--- src/rtl/pacman_pkg.sv ---
`default_nettype none
// ============================================================================
// Module      : pacman_pkg
// Description : Shared game-state encoding and timing constants for the
//               game sequencer and its score accumulator.
// Revision    : 1.0 - initial release
// ============================================================================
package pacman_pkg;

  // Encoded game state, exported on the sequencer's state port
  typedef enum logic [2:0] {
    ST_IDLE      = 3'd0,
    ST_INIT      = 3'd1,
    ST_READY     = 3'd2,
    ST_PLAY      = 3'd3,
    ST_DYING     = 3'd4,
    ST_CLEAR     = 3'd5,
    ST_GAME_OVER = 3'd6
  } game_state_t;

  // Frame pulses between maze-flash toggles while the level is cleared
  localparam int FLASH_PERIOD = 15;

  // Convert a 0..99 integer to two packed BCD digits
  function automatic logic [7:0] to_bcd8(input int unsigned v);
    return {4'(v / 10), 4'(v % 10)};
  endfunction

endpackage
`default_nettype wire

--- src/rtl/score_accum.sv ---
`default_nettype none
// ============================================================================
// Module      : score_accum
// Description : Saturating score adder. Adds POINTS to the current score.
//               With SCORE_BCD_EN defined the score is four packed BCD
//               digits saturating at 16'h9999; otherwise it is unsigned
//               binary saturating at 16'hFFFF.
// Revision    : 1.0 - initial release
// ============================================================================
module score_accum
  import pacman_pkg::*;
#(
  parameter int POINTS = 10
) (
  input  logic [15:0] score_i,
  output logic [15:0] sum_o
);

`ifdef SCORE_BCD_EN
  localparam logic [15:0] ADDEND = {8'h00, to_bcd8(POINTS)};

  logic [15:0] w_bcd_sum;
  logic [4:0]  w_carry;

  assign w_carry[0] = 1'b0;

  // Ripple decimal adder, one nibble per digit
  generate
    for (genvar gi = 0; gi < 4; gi++) begin : g_digit
      logic [4:0] w_raw;
      assign w_raw = {1'b0, score_i[4*gi +: 4]} + {1'b0, ADDEND[4*gi +: 4]}
                   + {4'b0000, w_carry[gi]};
      assign w_carry[gi+1]        = (w_raw > 5'd9);
      assign w_bcd_sum[4*gi +: 4] = (w_raw > 5'd9) ? 4'(w_raw - 5'd10) : w_raw[3:0];
    end
  endgenerate

  // A carry out of the top digit means the score passed 9999
  assign sum_o = w_carry[4] ? 16'h9999 : w_bcd_sum;
`else
  logic [16:0] w_raw;

  assign w_raw = {1'b0, score_i} + 17'(POINTS);
  // Clamp instead of wrapping past 16'hFFFF
  assign sum_o = w_raw[16] ? 16'hFFFF : w_raw[15:0];
`endif

endmodule
`default_nettype wire

--- src/rtl/game_sequencer.sv ---
`default_nettype none
// ============================================================================
// Module      : game_sequencer
// Description : Top-level game flow controller: start detection, level
//               ready/death/clear timing, lives, level and score keeping.
//               Optional macro SCORE_BCD_EN selects a BCD score.
// Revision    : 1.0 - initial release
// ============================================================================
module game_sequencer
  import pacman_pkg::*;
#(
  parameter int READY_FRAMES  = 120,
  parameter int DEATH_FRAMES  = 90,
  parameter int CLEAR_FRAMES  = 120,
  parameter int START_LIVES   = 3,
  parameter int PELLET_POINTS = 10
) (
  input  logic        clk,
  input  logic        reset,
  input  logic        frame_clk,
  input  logic        start_btn,
  input  logic        pellet_collected,
  input  logic        all_pellets_cleared,
  input  logic        pacman_hit,
  output logic        pellet_reset,
  output logic        entity_reset,
  output logic        play_en,
  output logic [2:0]  state,
  output logic [15:0] score,
  output logic [1:0]  lives,
  output logic [3:0]  level,
  output logic        flash
);

  localparam logic [7:0] READY_LIM  = 8'(READY_FRAMES);
  localparam logic [7:0] DEATH_LIM  = 8'(DEATH_FRAMES);
  localparam logic [7:0] CLEAR_LIM  = 8'(CLEAR_FRAMES);
  localparam logic [1:0] LIVES_INIT = 2'(START_LIVES);
  localparam logic [3:0] FLASH_LAST = 4'(FLASH_PERIOD - 1);

  game_state_t state_q;
  logic [7:0]  timer_q;
  logic [3:0]  flash_cnt_q;
  logic        start_q;
  logic [15:0] score_q;
  logic [1:0]  lives_q;
  logic [3:0]  level_q;
  logic        play_en_q;
  logic        flash_q;
  logic        pellet_reset_q;
  logic        entity_reset_q;

  logic [7:0]  timer_d;
  logic [15:0] score_d;
  logic        start_edge;

  assign timer_d    = timer_q + 8'd1;
  assign start_edge = start_btn & ~start_q;

  score_accum #(
    .POINTS (PELLET_POINTS)
  ) u_score_accum (
    .score_i (score_q),
    .sum_o   (score_d)
  );

  // Game flow state machine; every output is registered here
  always_ff @(posedge clk) begin
    if (reset) begin
      state_q        <= ST_IDLE;
      timer_q        <= 8'd0;
      flash_cnt_q    <= 4'd0;
      start_q        <= 1'b0;
      score_q        <= 16'd0;
      lives_q        <= 2'd0;
      level_q        <= 4'd0;
      play_en_q      <= 1'b0;
      flash_q        <= 1'b0;
      pellet_reset_q <= 1'b0;
      entity_reset_q <= 1'b0;
    end else begin
      start_q        <= start_btn;
      // Reset pulses last one cycle unless re-armed below
      pellet_reset_q <= 1'b0;
      entity_reset_q <= 1'b0;
      case (state_q)
        ST_IDLE, ST_GAME_OVER: begin
          if (start_edge) begin
            score_q        <= 16'd0;
            lives_q        <= LIVES_INIT;
            level_q        <= 4'd1;
            pellet_reset_q <= 1'b1;
            entity_reset_q <= 1'b1;
            state_q        <= ST_INIT;
          end
        end
        ST_INIT: begin
          timer_q <= 8'd0;
          state_q <= ST_READY;
        end
        ST_READY: begin
          if (frame_clk) begin
            if (timer_d == READY_LIM) begin
              timer_q   <= 8'd0;
              play_en_q <= 1'b1;
              state_q   <= ST_PLAY;
            end else begin
              timer_q <= timer_d;
            end
          end
        end
        ST_PLAY: begin
          // Clearing the maze outranks a same-cycle collision
          if (all_pellets_cleared) begin
            score_q     <= score_d;
            play_en_q   <= 1'b0;
            timer_q     <= 8'd0;
            flash_cnt_q <= 4'd0;
            flash_q     <= 1'b0;
            state_q     <= ST_CLEAR;
          end else if (pacman_hit) begin
            play_en_q <= 1'b0;
            timer_q   <= 8'd0;
            state_q   <= ST_DYING;
          end else if (frame_clk && pellet_collected) begin
            score_q <= score_d;
          end
        end
        ST_DYING: begin
          if (frame_clk) begin
            if (timer_d == DEATH_LIM) begin
              timer_q <= 8'd0;
              if (lives_q == 2'd1) begin
                lives_q <= 2'd0;
                state_q <= ST_GAME_OVER;
              end else begin
                // Respawn only; the pellet field is kept as-is
                lives_q        <= lives_q - 2'd1;
                entity_reset_q <= 1'b1;
                state_q        <= ST_READY;
              end
            end else begin
              timer_q <= timer_d;
            end
          end
        end
        ST_CLEAR: begin
          if (frame_clk) begin
            if (timer_d == CLEAR_LIM) begin
              timer_q        <= 8'd0;
              flash_cnt_q    <= 4'd0;
              flash_q        <= 1'b0;
              level_q        <= (level_q == 4'hF) ? 4'hF : level_q + 4'd1;
              pellet_reset_q <= 1'b1;
              entity_reset_q <= 1'b1;
              state_q        <= ST_INIT;
            end else begin
              timer_q <= timer_d;
              if (flash_cnt_q == FLASH_LAST) begin
                flash_cnt_q <= 4'd0;
                flash_q     <= ~flash_q;
              end else begin
                flash_cnt_q <= flash_cnt_q + 4'd1;
              end
            end
          end
        end
        default: state_q <= ST_IDLE;
      endcase
    end
  end

  assign state        = state_q;
  assign score        = score_q;
  assign lives        = lives_q;
  assign level        = level_q;
  assign play_en      = play_en_q;
  assign flash        = flash_q;
  assign pellet_reset = pellet_reset_q;
  assign entity_reset = entity_reset_q;

endmodule
`default_nettype wire

--- config.mk ---
export PLATFORM = asap7
export DESIGN_NAME = game_sequencer
export DESIGN_NICKNAME = d
export VERILOG_FILES = /design/src/rtl/pacman_pkg.sv /design/src/rtl/score_accum.sv /design/src/rtl/game_sequencer.sv
export SDC_FILE = /design/constraint.sdc
export NUM_CORES = 1
export LEC_CHECK = 0
export BUFFER_PORTS_ARGS = -buffer_cell BUFx2_ASAP7_75t_R
export CAP_MARGIN = 20
export CELL_PAD_IN_SITES_DETAIL_PLACEMENT = 1
export CELL_PAD_IN_SITES_GLOBAL_PLACEMENT = 1
export CORE_ASPECT_RATIO = 1.75
export CORE_MARGIN = 1.5
export CORE_UTILIZATION = 46
export CORNER = TC
export DETAILED_ROUTE_END_ITERATION = 16
export PLACE_DENSITY_LB_ADDON = 0.1
export SLEW_MARGIN = 20
export SYNTH_ARGS = -nofsm -noshare
export SYNTH_HDL_FRONTEND = slang
export SYNTH_SLANG_ARGS = --single-unit
--- constraint.sdc ---
# times in ps, capacitances in fF
create_clock -name clk -period 330 [get_ports clk]
set_input_delay 49.5 -clock clk [delete_from_list [all_inputs] [get_ports clk]]
set_output_delay 49.5 -clock clk [all_outputs]
set_load 5 [all_outputs]
Yosys cells after proc, flatten, opt, wreduce, memory -nomap -nowiden. Cells that the tools add are included. Widths: inputs -> output; s select.

Bits in writable memories: 0. Memory bits (read-only): 0. Memories kept: 0. Input port bits: 7. Register bits: 42. Latch bits: 0.

Add/sub/neg operators: 5. Mux-type cells: 57. Multiply operators: 0. Bitwise logic cells: 3. Divide/modulo/power cells: 0. Shift-type cells: 0. Equal/unequal tests: 24. $lt $le $gt $ge: 0. Reduce and logical (&&, ||, !) cells: 18.

Operators with widths (count): $mux 16 (5); $mux 8 (6); $mux 4 (8); $pmux 16 s2 (1); $pmux 8 s4 (1); $mux 3 (10); $reduce_and 4->1 (6); $pmux 3 s6 (1); $add 16x4->17 const B (1); $eq 8x7->1 const B (2); $ne 2x2->1 const B (8); $pmux 4 s2 (2); $mux 1 (14); $ne 3x3->1 const B (4); $reduce_bool 2->1 (5); $eq 3x3->1 const B (3); $add 4x1->4 const B (2); $add 8x1->8 const B (1); $eq 4x4->1 const B (2); $mux 2 (4); $reduce_and 8->1 (1); $eq 3x2->1 const B (2); $pmux 1 s2 (3); $pmux 2 s2 (1); 12 further kinds (14).

Longest topological paths before layout. Gate-level depths: netlist of run 1.

Depth in word-level cells: 6. Depth in mapped cells: 8. Mapped depth without buffers: 6.

Hierarchy. Synthesis of run 1 repeated with hierarchy kept, for this count alone.

Cell total of the unflattened synthesis: 335. Area total of the unflattened synthesis: 40.051 µm².

By module, submodules not included: game_sequencer (area an instance 34.073 µm², cells each 282, sequential area each 12.247 µm², instances 1); score_accum (area an instance 5.978 µm², cells each 53, sequential area each 0.000 µm², instances 1).

Least setup slack after synthesis of run 1. OpenSTA, ideal clock, no wires.

Path type: flip-flop to flip-flop. Start point: reg score_q[1], in the netlist score[1]. End point: reg score_q[13], in the netlist score[13]. Period minus slack after synthesis: 321.6 ps. Setup slack: 8.4 ps. Cell stages (with the launch flop): 7. Setup time: 21.0 ps. Arrival: 300.6 ps. Path through: DFFHQNx1 > OA21x2 > OR5x1 > OR5x1 > INVx1 > AO21x1 > AND5x1.

Longest elaborated chain between the ends: 6.

Ends and longest elaborated chain: start, declared (RTL line game_sequencer.sv:45) `logic [15:0] score_q;`; start signal, assigned (RTL line game_sequencer.sv:115) `score_q <= score_d;`; start signal, assigned (RTL line game_sequencer.sv:126) `score_q <= score_d;`; $add 16x4->17 (*) (RTL line score_accum.sv:43) `assign w_raw = {1'b0, score_i} + 17'(POINTS);`; $mux 16 (*) (RTL line score_accum.sv:45) `assign sum_o = w_raw[16] ? 16'hFFFF : w_raw[15:0];`; $mux 16 (RTL line game_sequencer.sv:125) `end else if (frame_clk && pellet_collected) begin`; $mux 16 (RTL line game_sequencer.sv:121) `end else if (pacman_hit) begin`; $mux 16 (*) (RTL line game_sequencer.sv:114) `if (all_pellets_cleared) begin`; $pmux 16 s2 (*) (RTL line game_sequencer.sv:86) `case (state_q)`.

Every way passes the cells marked *; elsewhere a longest branch is shown, timed or not. The select of a mux whose other input is x is not followed. A chain may end at the register's enable or synchronous reset.

Final worst setup path of run 1.
Start point: reg state_q[0], in the netlist state[0]. End point: reg lives_q[1], in the netlist lives[1].

Longest elaborated chain between the ends: 4.

Ends and longest elaborated chain: start, declared (RTL line game_sequencer.sv:41) `game_state_t state_q;`; start signal, assigned (RTL line game_sequencer.sv:70) `state_q <= ST_IDLE;`; start signal, assigned (RTL line game_sequencer.sv:94) `state_q <= ST_INIT;`; start signal, assigned (RTL line game_sequencer.sv:99) `state_q <= ST_READY;`; $eq 3x3->1 or $logic_not 3->1 (tied branches) (RTL line game_sequencer.sv:86); $reduce_or 2->1 (RTL line game_sequencer.sv:86); $ne 2x2->1 (no source line) or $reduce_bool 2->1 (tied branches); $reduce_and 4->1 (no source line); end signal, assigned (RTL line game_sequencer.sv:138) `lives_q <= lives_q - 2'd1;`; end, declared (RTL line game_sequencer.sv:46) `logic [1:0] lives_q;`.

Several ways; a longest one is shown, not always the timed one.

==> metrics.txt, run 1 <==
Crit path required time=386 ps; largest net degree at the start of global routing=18; Post-CTS Setup Bufs=0; total power=573 µW; switching part of the total=40.0%; IO Port Bufs=35; Yosys warning total=1; Yosys top cell by area=DFFHQNx1; die area=147 µm²; post-synthesis cell count=317; H-tree depth=2; Setup-failing EPs final=0; layout cell share with drive strength beyond 1=35.6%; DR pass1 iterations=4; DR vias/cell=6.81; CTS-repair resized insts=0; sequential fraction of the synthesis area=32.5%; VDD IR max=4.30 mV; vias in the first global route=3,094; Slew Limit Headroom=65.7%; Area after DPL=43.4 µm²; initial DRC count=79; crit-path max FO=14; Power per Cell Area=12,900 mW/mm²; Synth cell types=34; power share of the clock group=17.3%; #FFs+latches synth=42; Clock Pin Slew Worst Setup and Hold Paths=26 ps; DPL Wire Length=737 µm; cell area after synthesis=37.7 µm²; Setup crit start=state[0]; first-pass GRT wire length=1.47 mm; initial core utilization=47.7%; Routed WL per cell=2.04 µm; final WL=921 µm; Slew Limit Fails=0; syn_nets=324; I/O pins=36; DRC errors left=0; Die Span Y=15.0 µm; Congestion Overflow GR=0; dominant cells by area after synthesis=DFFHQNx1 33%, AND3x1 5.6%, OA21x2 5.4%; Rows=43; GRT Resource Usage Total=7.71%; CTS tree=built; Final Cell Area=44.3 µm²; reg-to-reg startpoint=state[0]; # diodes=0; Worst Hold Margin=12.1 ps; DIE WIDTH=9.84 µm; Period minus WS final=311 ps; gpl congestion=0.585; nets@finish=371; CP Capture Type=flop; Synth Flop Type=DFFHQNx1; area delta synth->final=17.5%; critical path type=reg -> reg; sequential power share=34.4%; Mapped Avg Cell Area=0.119 µm²; Worst Path Arrival=366 ps; static leakage=41.4 nW; NetSw=229 µW; status=complete, no violations; utilization after layout=56.0%; CTS sink count=42; HP Class=in -> reg; Max Buffers Root-to-Sink=2; worst skew pair latency=58 ps; worst slew pin tran=110 ps; area of the core=79.0 µm²; share of the synthesized area in the top cell type=32.5%; Post-Route Setup TNS=0 ps; # fillers=627; CTS root buf=BUFx4; final hold vios=0; CTS Hold Buffers Added=0; CP Launch Type=flop; Num CTS Buffers=5; Int Power=343 µW; clk_skew=3.92 ps; max cap viols=0; RSZ-0062 raised after global routing=no; period utilization=94.1%; Async SR Flop Fraction=0%; Detail Route Antenna Nets=0; Logic pwr share=48.3%; hold_sp=start_btn; FMAX=3.22 GHz; vias=3,071
## worst max-delay path, stage by stage, from the launching register on
cell      delay [ps]
DFFHQNx1          77
BUFx3             43
AND4x1            55
INVx1             19
BUFx3             29
OA21x2            26
OR4x1             39
AND3x1            18
## synthesized netlist by cell type (6+ instances only)
master and n:
NOR2x1 19, AOI21x1 6, OR2x2 7, AO32x1 6
AND2x2 13, DFFHQNx1 42, INVx1 45, BUFx2 13
OA21x2 20, NAND2x1 16, OR5x1 6, OA211x2 13
AO21x1 18, OR3x1 17, AND4x1 6, OR4x1 14
AND3x1 24
## final cells by class
class,count,area (µm²),area share [%]
clock buffer,8,0.904,2.04
inverter,46,2.03,4.58
multi-input combinational,215,22.4,50.5
sequential,42,12.2,27.7
tap,86,2.51,5.67
timing repair buffer,54,4.21,9.52
## flip-flops by register name (all words and copies together) (netlist names)
| signal | cells |
|---|---|
| entity_reset | 1 |
| timer_q | 8 |
| start_q | 1 |
| flash | 1 |
| pellet_reset | 1 |
| flash_cnt_q | 4 |
| score | 16 |
| lives | 2 |
| level | 4 |
| play_en | 1 |
| state | 3 |
## path summary, 6_finish.rpt
kind	endpoint	slack (ps)	cells past startpoint
setup / recovery	lives[1]	19	7
hold / removal	start_q	12	2
setup reg to reg	lives[1]	19	7
hold reg to reg	level[3]	57	1
## power by group through the flow
| stage | Sequential (mW) | Clock [mW] | Combinational [mW] |
|---|---|---|---|
| final | 0.197 | 0.0990 | 0.277 |
| after global routing | 0.198 | 0.105 | 0.288 |
| after CTS | 0.197 | 0.101 | 0.277 |
| after detailed placement | 0.204 | 0 | 0.276 |
| after global placement | 0.203 | 0 | 0.274 |
| after floorplan | 0.197 | 0 | 0.233 |
## layout by cell type (no fill, tap or decap), types with 2 or more instances in the layout
cell type / n
INVx1: 45
DFFHQNx1: 42
BUFx2: 36
AND3x1: 24
OA21x2: 20
NOR2x1: 19
BUFx3: 19
AO21x1: 18
OR3x1: 17
NAND2x1: 16
OR4x1: 14
AND2x2: 13
OA211x2: 13
OR2x2: 7
OR5x1: 6
AND4x1: 6
AO32x1: 6
AOI21x1: 6
OAI21x1: 5
XNOR2x2: 5
BUFx4: 5
AO221x1: 3
AOI211x1: 3
XOR2x2: 3
OAI22x1: 2
## through the flow
stage                     setup slack, ps  instances
after floorplan                      8.42        317
after global routing                 11.0        451
after CTS                            20.8        451
final                                19.4        451
after detailed placement             21.0        443
after global placement               25.2        443
## routing by layer
metal	track usage, %	routed length [µm]	vias up
M1	-	-	1212
M2	12.3	289	1730
M3	20.1	565	102
M4	1.82	40	27
M5	2.31	25	0
M6	0	0	0
M7	0	0	-
## cell families after synthesis
family | share of synthesized area [%]
AO/OA/AOI/OAI | 25.3
XOR/XNOR | 3.41
adder cells (fa/ha/maj) | 0.348
buffers and inverters | 8.13
flip-flops | 32.5
AND/OR/NAND/NOR | 30.3
Power figures use the tool's default switching activity.
==> run 2, diff against run 1 <==
Settings changed: CTS_CLUSTER_SIZE from default to 30, SETUP_SLACK_MARGIN from default to 40.0.
==> metrics.txt, run 2 (synthesized netlist as in run 1, its figures left out) <==
status=complete, no violations; layout cell share with drive strength beyond 1=43.0%; HP Class=in -> reg; footprint of the multi-input gates=22.6 µm²; Post-Route Setup TNS=0 ps; Slew Limit Fails=0; final WL=938 µm; M4 Wirelength=42 µm; Detail Route Antenna Nets=0; area of the core=79.0 µm²; DR pass1 iterations=2; H-tree depth=2; Worst Hold Depth=2; IO Port Bufs=35; Routed M2 length=322 µm; Power per Cell Area=13,300 mW/mm²; clk_skew=3.16 ps; static leakage=47.5 nW; RSZ-0062 raised after global routing=yes; FMAX=3.40 GHz; Routed WL per cell=1.96 µm; final worst slack=35.6 ps; final hold vios=0; vias=3,225; initial DRC count=67; max FFs per register=16; worst slew pin tran=79.6 ps; vias in the first global route=3,050; first-pass GRT wire length=1.43 mm; Worst Path Arrival=348 ps; DRC errors left=0; die area=147 µm²; dpl ws=19.2 ps; GRT Resource Usage Total=7.41%; area delta synth->final=25.6%; utilization after layout=59.9%; # fillers=631; commonest cells after routing, fill and taps aside=42 x BUFx3, 41 x INVx1, 41 x DFFHQNx1, 36 x BUFx2, 22 x AND3x1; max cap viols=0; M3 wire length=542 µm; critical path type=reg -> reg; Clock Pin Slew Worst Setup and Hold Paths=25 ps; Max Buffers Root-to-Sink=2; Rows=43; DR vias/cell=6.73; I/O pins=36; highest metal used=M5; VDD IR max=4.01 mV; period utilization=89.2%; Worst R2R Path Depth=6; Sequential Area=12.3 µm²; Period minus WS final=294 ps; commonest non-fill, non-tap cell in the layout=BUFx3; Slew Limit Headroom=75.1%; Die Span Y=15.0 µm; gpl congestion=0.570; # diodes=0; Congestion Overflow GR=0; largest net degree at the start of global routing=17; initial core utilization=47.7%; Num CTS Buffers=5; CTS sink count=42; CP Launch Type=flop; CTS tree=built; crit-path max FO=7; worst skew pair latency=58 ps; Crit path required time=384 ps; DIE WIDTH=9.84 µm; nets@finish=399; DPL Wire Length=702 µm; Setup-failing EPs final=0; CTS root buf=BUFx4; CP Capture Type=flop
==> run 2: cell types whose count changed in the layout (fill, tap and decap cells not counted), moves of 2 or more <==
cell / before / now
BUFx3: 19 / 42
BUFx6f: 0 / 4
INVx1: 45 / 41
AND3x1: 24 / 22
AO21x1: 18 / 16
AO21x2: 1 / 3
INVx2: 1 / 3
INVx3: 0 / 2
==> run 2: path summary, 6_finish.rpt <==
| kind | from | endpoint | slack [ps] |
|---|---|---|---|
| max | timer_q[2] | level[0] | 36 |
| min reg2reg | level[3] | level[3] | 57 |
| max reg2reg | timer_q[2] | level[0] | 36 |
| min | start_btn | start_q | 13 |
==> run 2: repair_timing <==
action	4_1_cts	5_1_grt
gates resized for setup	1	16
gates cloned	0	0
setup buffers	6	22
hold buffers	0	0
pin swaps	9	14
endpoints found under the hold margin	0	0
endpoints found under the setup margin	20	23
==> run 2: power breakdown <==
group	internal, mW	total [mW]	leakage [nW]	switching (mW)
Sequential	0.179	0.200	9.30	0.0215
Clock	0.0486	0.0993	1.11	0.0507
Combinational	0.160	0.331	37.1	0.171
Total	0.387	0.631	47.5	0.243
==> run 2: cell type report <==
| cell class | instances | share of cell area (%) |
|---|---|---|
| clock buffer | 8 | 1.91 |
| inverter | 46 | 4.47 |
| tap | 86 | 5.30 |
| sequential | 42 | 25.9 |
| timing repair buffer | 82 | 14.6 |
| multi-input combinational | 215 | 47.8 |
==> run 2: worst max-delay path, stage by stage (launching register included) <==
cell	delay [ps]
DFFHQNx1	57
OR3x1	36
OR5x2	60
OA21x2	32
AO21x2	37
OR3x1	32
OA211x2	35
==> run 2: stage by stage <==
step | hold slack [ps] | std cells | power (mW) | area [µm²]
after floorplan | 54.6 | 317 | 0.432 | 37.8
after global placement | 57.4 | 443 | 0.487 | 43.4
after detailed placement | 57.4 | 443 | 0.489 | 43.4
after CTS | 12.4 | 457 | 0.587 | 44.9
after global routing | 10.4 | 479 | 0.652 | 47.3
final | 13.1 | 479 | 0.631 | 47.3
==> run 2: layer usage <==
metal | GRT usage, % | up-vias
M3 | 17.8 | 119
M2 | 13.2 | 1808
M6 | 0 | 0
M7 | 0 | -
M5 | 2.56 | 0
M4 | 1.80 | 30
M1 | - | 1268
==> run 3, diff against run 2 <==
Settings changed: ABC_AREA from default to 1, CORE_UTILIZATION 46 to 47.
==> metrics.txt, run 3 <==
status=complete, no violations; Rows=46; DPL Wire Length=738 µm; Final Cell Area=52.6 µm²; initial core utilization=47.9%; clk_skew=3.49 ps; worst r2r dst=level[2]; DIE WIDTH=10.2 µm; vias=2,964; simple-gate area share of the yosys netlist=33.9%; Crit path required time=373 ps; largest net degree at the start of global routing=20; initial DRC count=23; I/O pins=36; # diodes=0; Adder-Cell Fraction of Synth Area=0%; GRT Resource Usage Total=7.10%; dominant cells by area after synthesis=DFFHQNx1 29%, NAND2x1 8.2%, AOI21x1 7.6%; area of the core=89.2 µm²; HP Class=in -> reg; H-tree depth=2; Period minus WS final=287 ps; Worst Path Arrival=330 ps; XOR/XNOR Fraction of Synth Area=7.24%; CTS Hold Buffers Added=0; CP endpoint=level[2]; gpl congestion=0.536; Commonest cells post-synth=52 x INVx1, 42 x DFFHQNx1, 40 x NAND2x1; max FFs per register=16; Slew Limit Fails=0; layout cell share with drive strength beyond 1=38.6%; Clock Pin Slew Worst Setup and Hold Paths=25 ps; Slew Limit Headroom=77.3%; die area=159 µm²; Num CTS Buffers=5; # fillers=715; final WL=903 µm; DR pass1 iterations=2; Setup crit start=state[2]; vias in the first global route=3,073; worst slew pin tran=72.5 ps; commonest non-fill, non-tap cell in the layout=INVx1; worst skew pair latency=57 ps; Mapped Avg Cell Area=0.123 µm²; DRC errors left=0; crit-path max FO=7; CP peak stage delay=82 ps; Worst path slowest cell=DFFHQNx2; Setup-failing EPs final=0; static leakage=51.9 nW; FMAX=3.49 GHz; Synth cell types=35; share of the synthesized area in the top cell type=28.7%; Die Span Y=15.6 µm; area delta synth->final=23.1%; CTS sink count=42; CTS tree=built; Yosys warning total=1; post-synthesis cell count=348; Compound-Gate Fraction of Synth Area=21.6%; utilization after layout=58.9%; RSZ-0062 raised after global routing=yes; worst path cell trace=XOR2x2 > INVx3 > NAND2x2 > OR3x2 > OAI21x1 > NAND2x2 > INVx3 > NAND2x1 > AOI21x1; max cap viols=0; hold_sp=start_btn; IO Port Bufs=35; Yosys top cell by area=DFFHQNx1; sequential fraction of the synthesis area=28.7%; Routed WL per cell=1.75 µm; nets@finish=432; Congestion Overflow GR=0; Max Buffers Root-to-Sink=2; commonest cells after routing, fill and taps aside=48 x INVx1, 37 x NAND2x1, 37 x BUFx3; DR vias/cell=5.73; Reg2Reg Setup Slack=43 ps; Async SR Flop Fraction=0%; cell area after synthesis=42.7 µm²; CP Launch Type=flop; Worst R2R Path Depth=9; final hold vios=0; Power per Cell Area=11,200 mW/mm²; critical path type=reg -> reg; CP Capture Type=flop; reg-to-reg startpoint=state[2]; VDD IR max=3.29 mV; main combinational cell family by area after synthesis=simple AND/OR/NAND/NOR gates; Area after DPL=48.0 µm²; syn_nets=355; Synth Flop Type=DFFHQNx1; CTS root buf=BUFx4; first-pass GRT wire length=1.44 mm; #FFs+latches synth=42; Detail Route Antenna Nets=0; period utilization=86.9%; total power=587 µW; Post-Route Setup TNS=0 ps; count leader, synth=INVx1
==> run 3: logic make-up (layout without fill, tap and decap cells) <==
group                  Yosys count  in the layout
XOR/XNOR                        19             19
AO/OA/AOI/OAI                   83             83
flip-flops                      42             42
buffers and inverters           67            144
AND/OR/NAND/NOR                137            137
==> run 3: stage by stage <==
step	instances	worst slack [ps]	hold slack [ps]
4_1_cts	491	41.7	16.9
3_5_place_dp	477	21.2	54.2
6_report	517	43.2	16.9
2_1_floorplan	348	32.8	51.4
5_1_grt	517	35.0	15.7
3_3_place_gp	477	24.9	53.4
==> run 3: how the worst min path moves through the flow <==
stage	end	slack [ps]	depth (start not counted)
finish	start_q	17	3
global route	start_q	16	3
CTS	start_q	17	3
detailed placement	play_en	54	1
global placement	play_en	53	1
floorplan	play_en	51	1
==> run 3: area by class of cell <==
cell class	instances	area, µm²	area share [%]
Clock buffer	7	0.919	1.75
Inverter	60	2.93	5.57
Multi-Input combinational cell	239	27.2	51.7
Sequential cell	42	12.3	23.5
Tap cell	92	2.68	5.10
Timing Repair Buffer	77	6.52	12.4
==> run 3: timing repair <==
action | CTS | global route
pin swaps | 3 | 18
setup buffers | 7 | 26
resized for setup | 7 | 10
endpoints found under the hold margin | 0 | 0
setup endpoints to repair | 23 | 23
==> run 3: critical path: cells and delay by family, from the launching register on <==
kind	cells	cell delay [ps]
AOI/OAI and AO/OA	2	27
buffers and inverters	2	28
and+or+nand+nor	4	88
DFF	1	82
xor gates and xnor gates	1	44
==> run 3: layer usage <==
metal	share of wire [%]	wire, µm	global-route usage [%]
M7	0	0	0
M2	33	300	12.0
M5	2.7	24	2.14
M3	61	553	18.0
M6	0	0	0
M4	2.7	24	1.28
==> run 3: power by group <==
| group | switching (mW) | total, mW | leakage [nW] | internal (mW) |
|---|---|---|---|---|
| clock | 0.0490 | 0.102 | 1.21 | 0.0528 |
| sequential | 0.0158 | 0.193 | 9.63 | 0.177 |
| combinational | 0.170 | 0.293 | 41.1 | 0.123 |
| total | 0.235 | 0.587 | 51.9 | 0.353 |
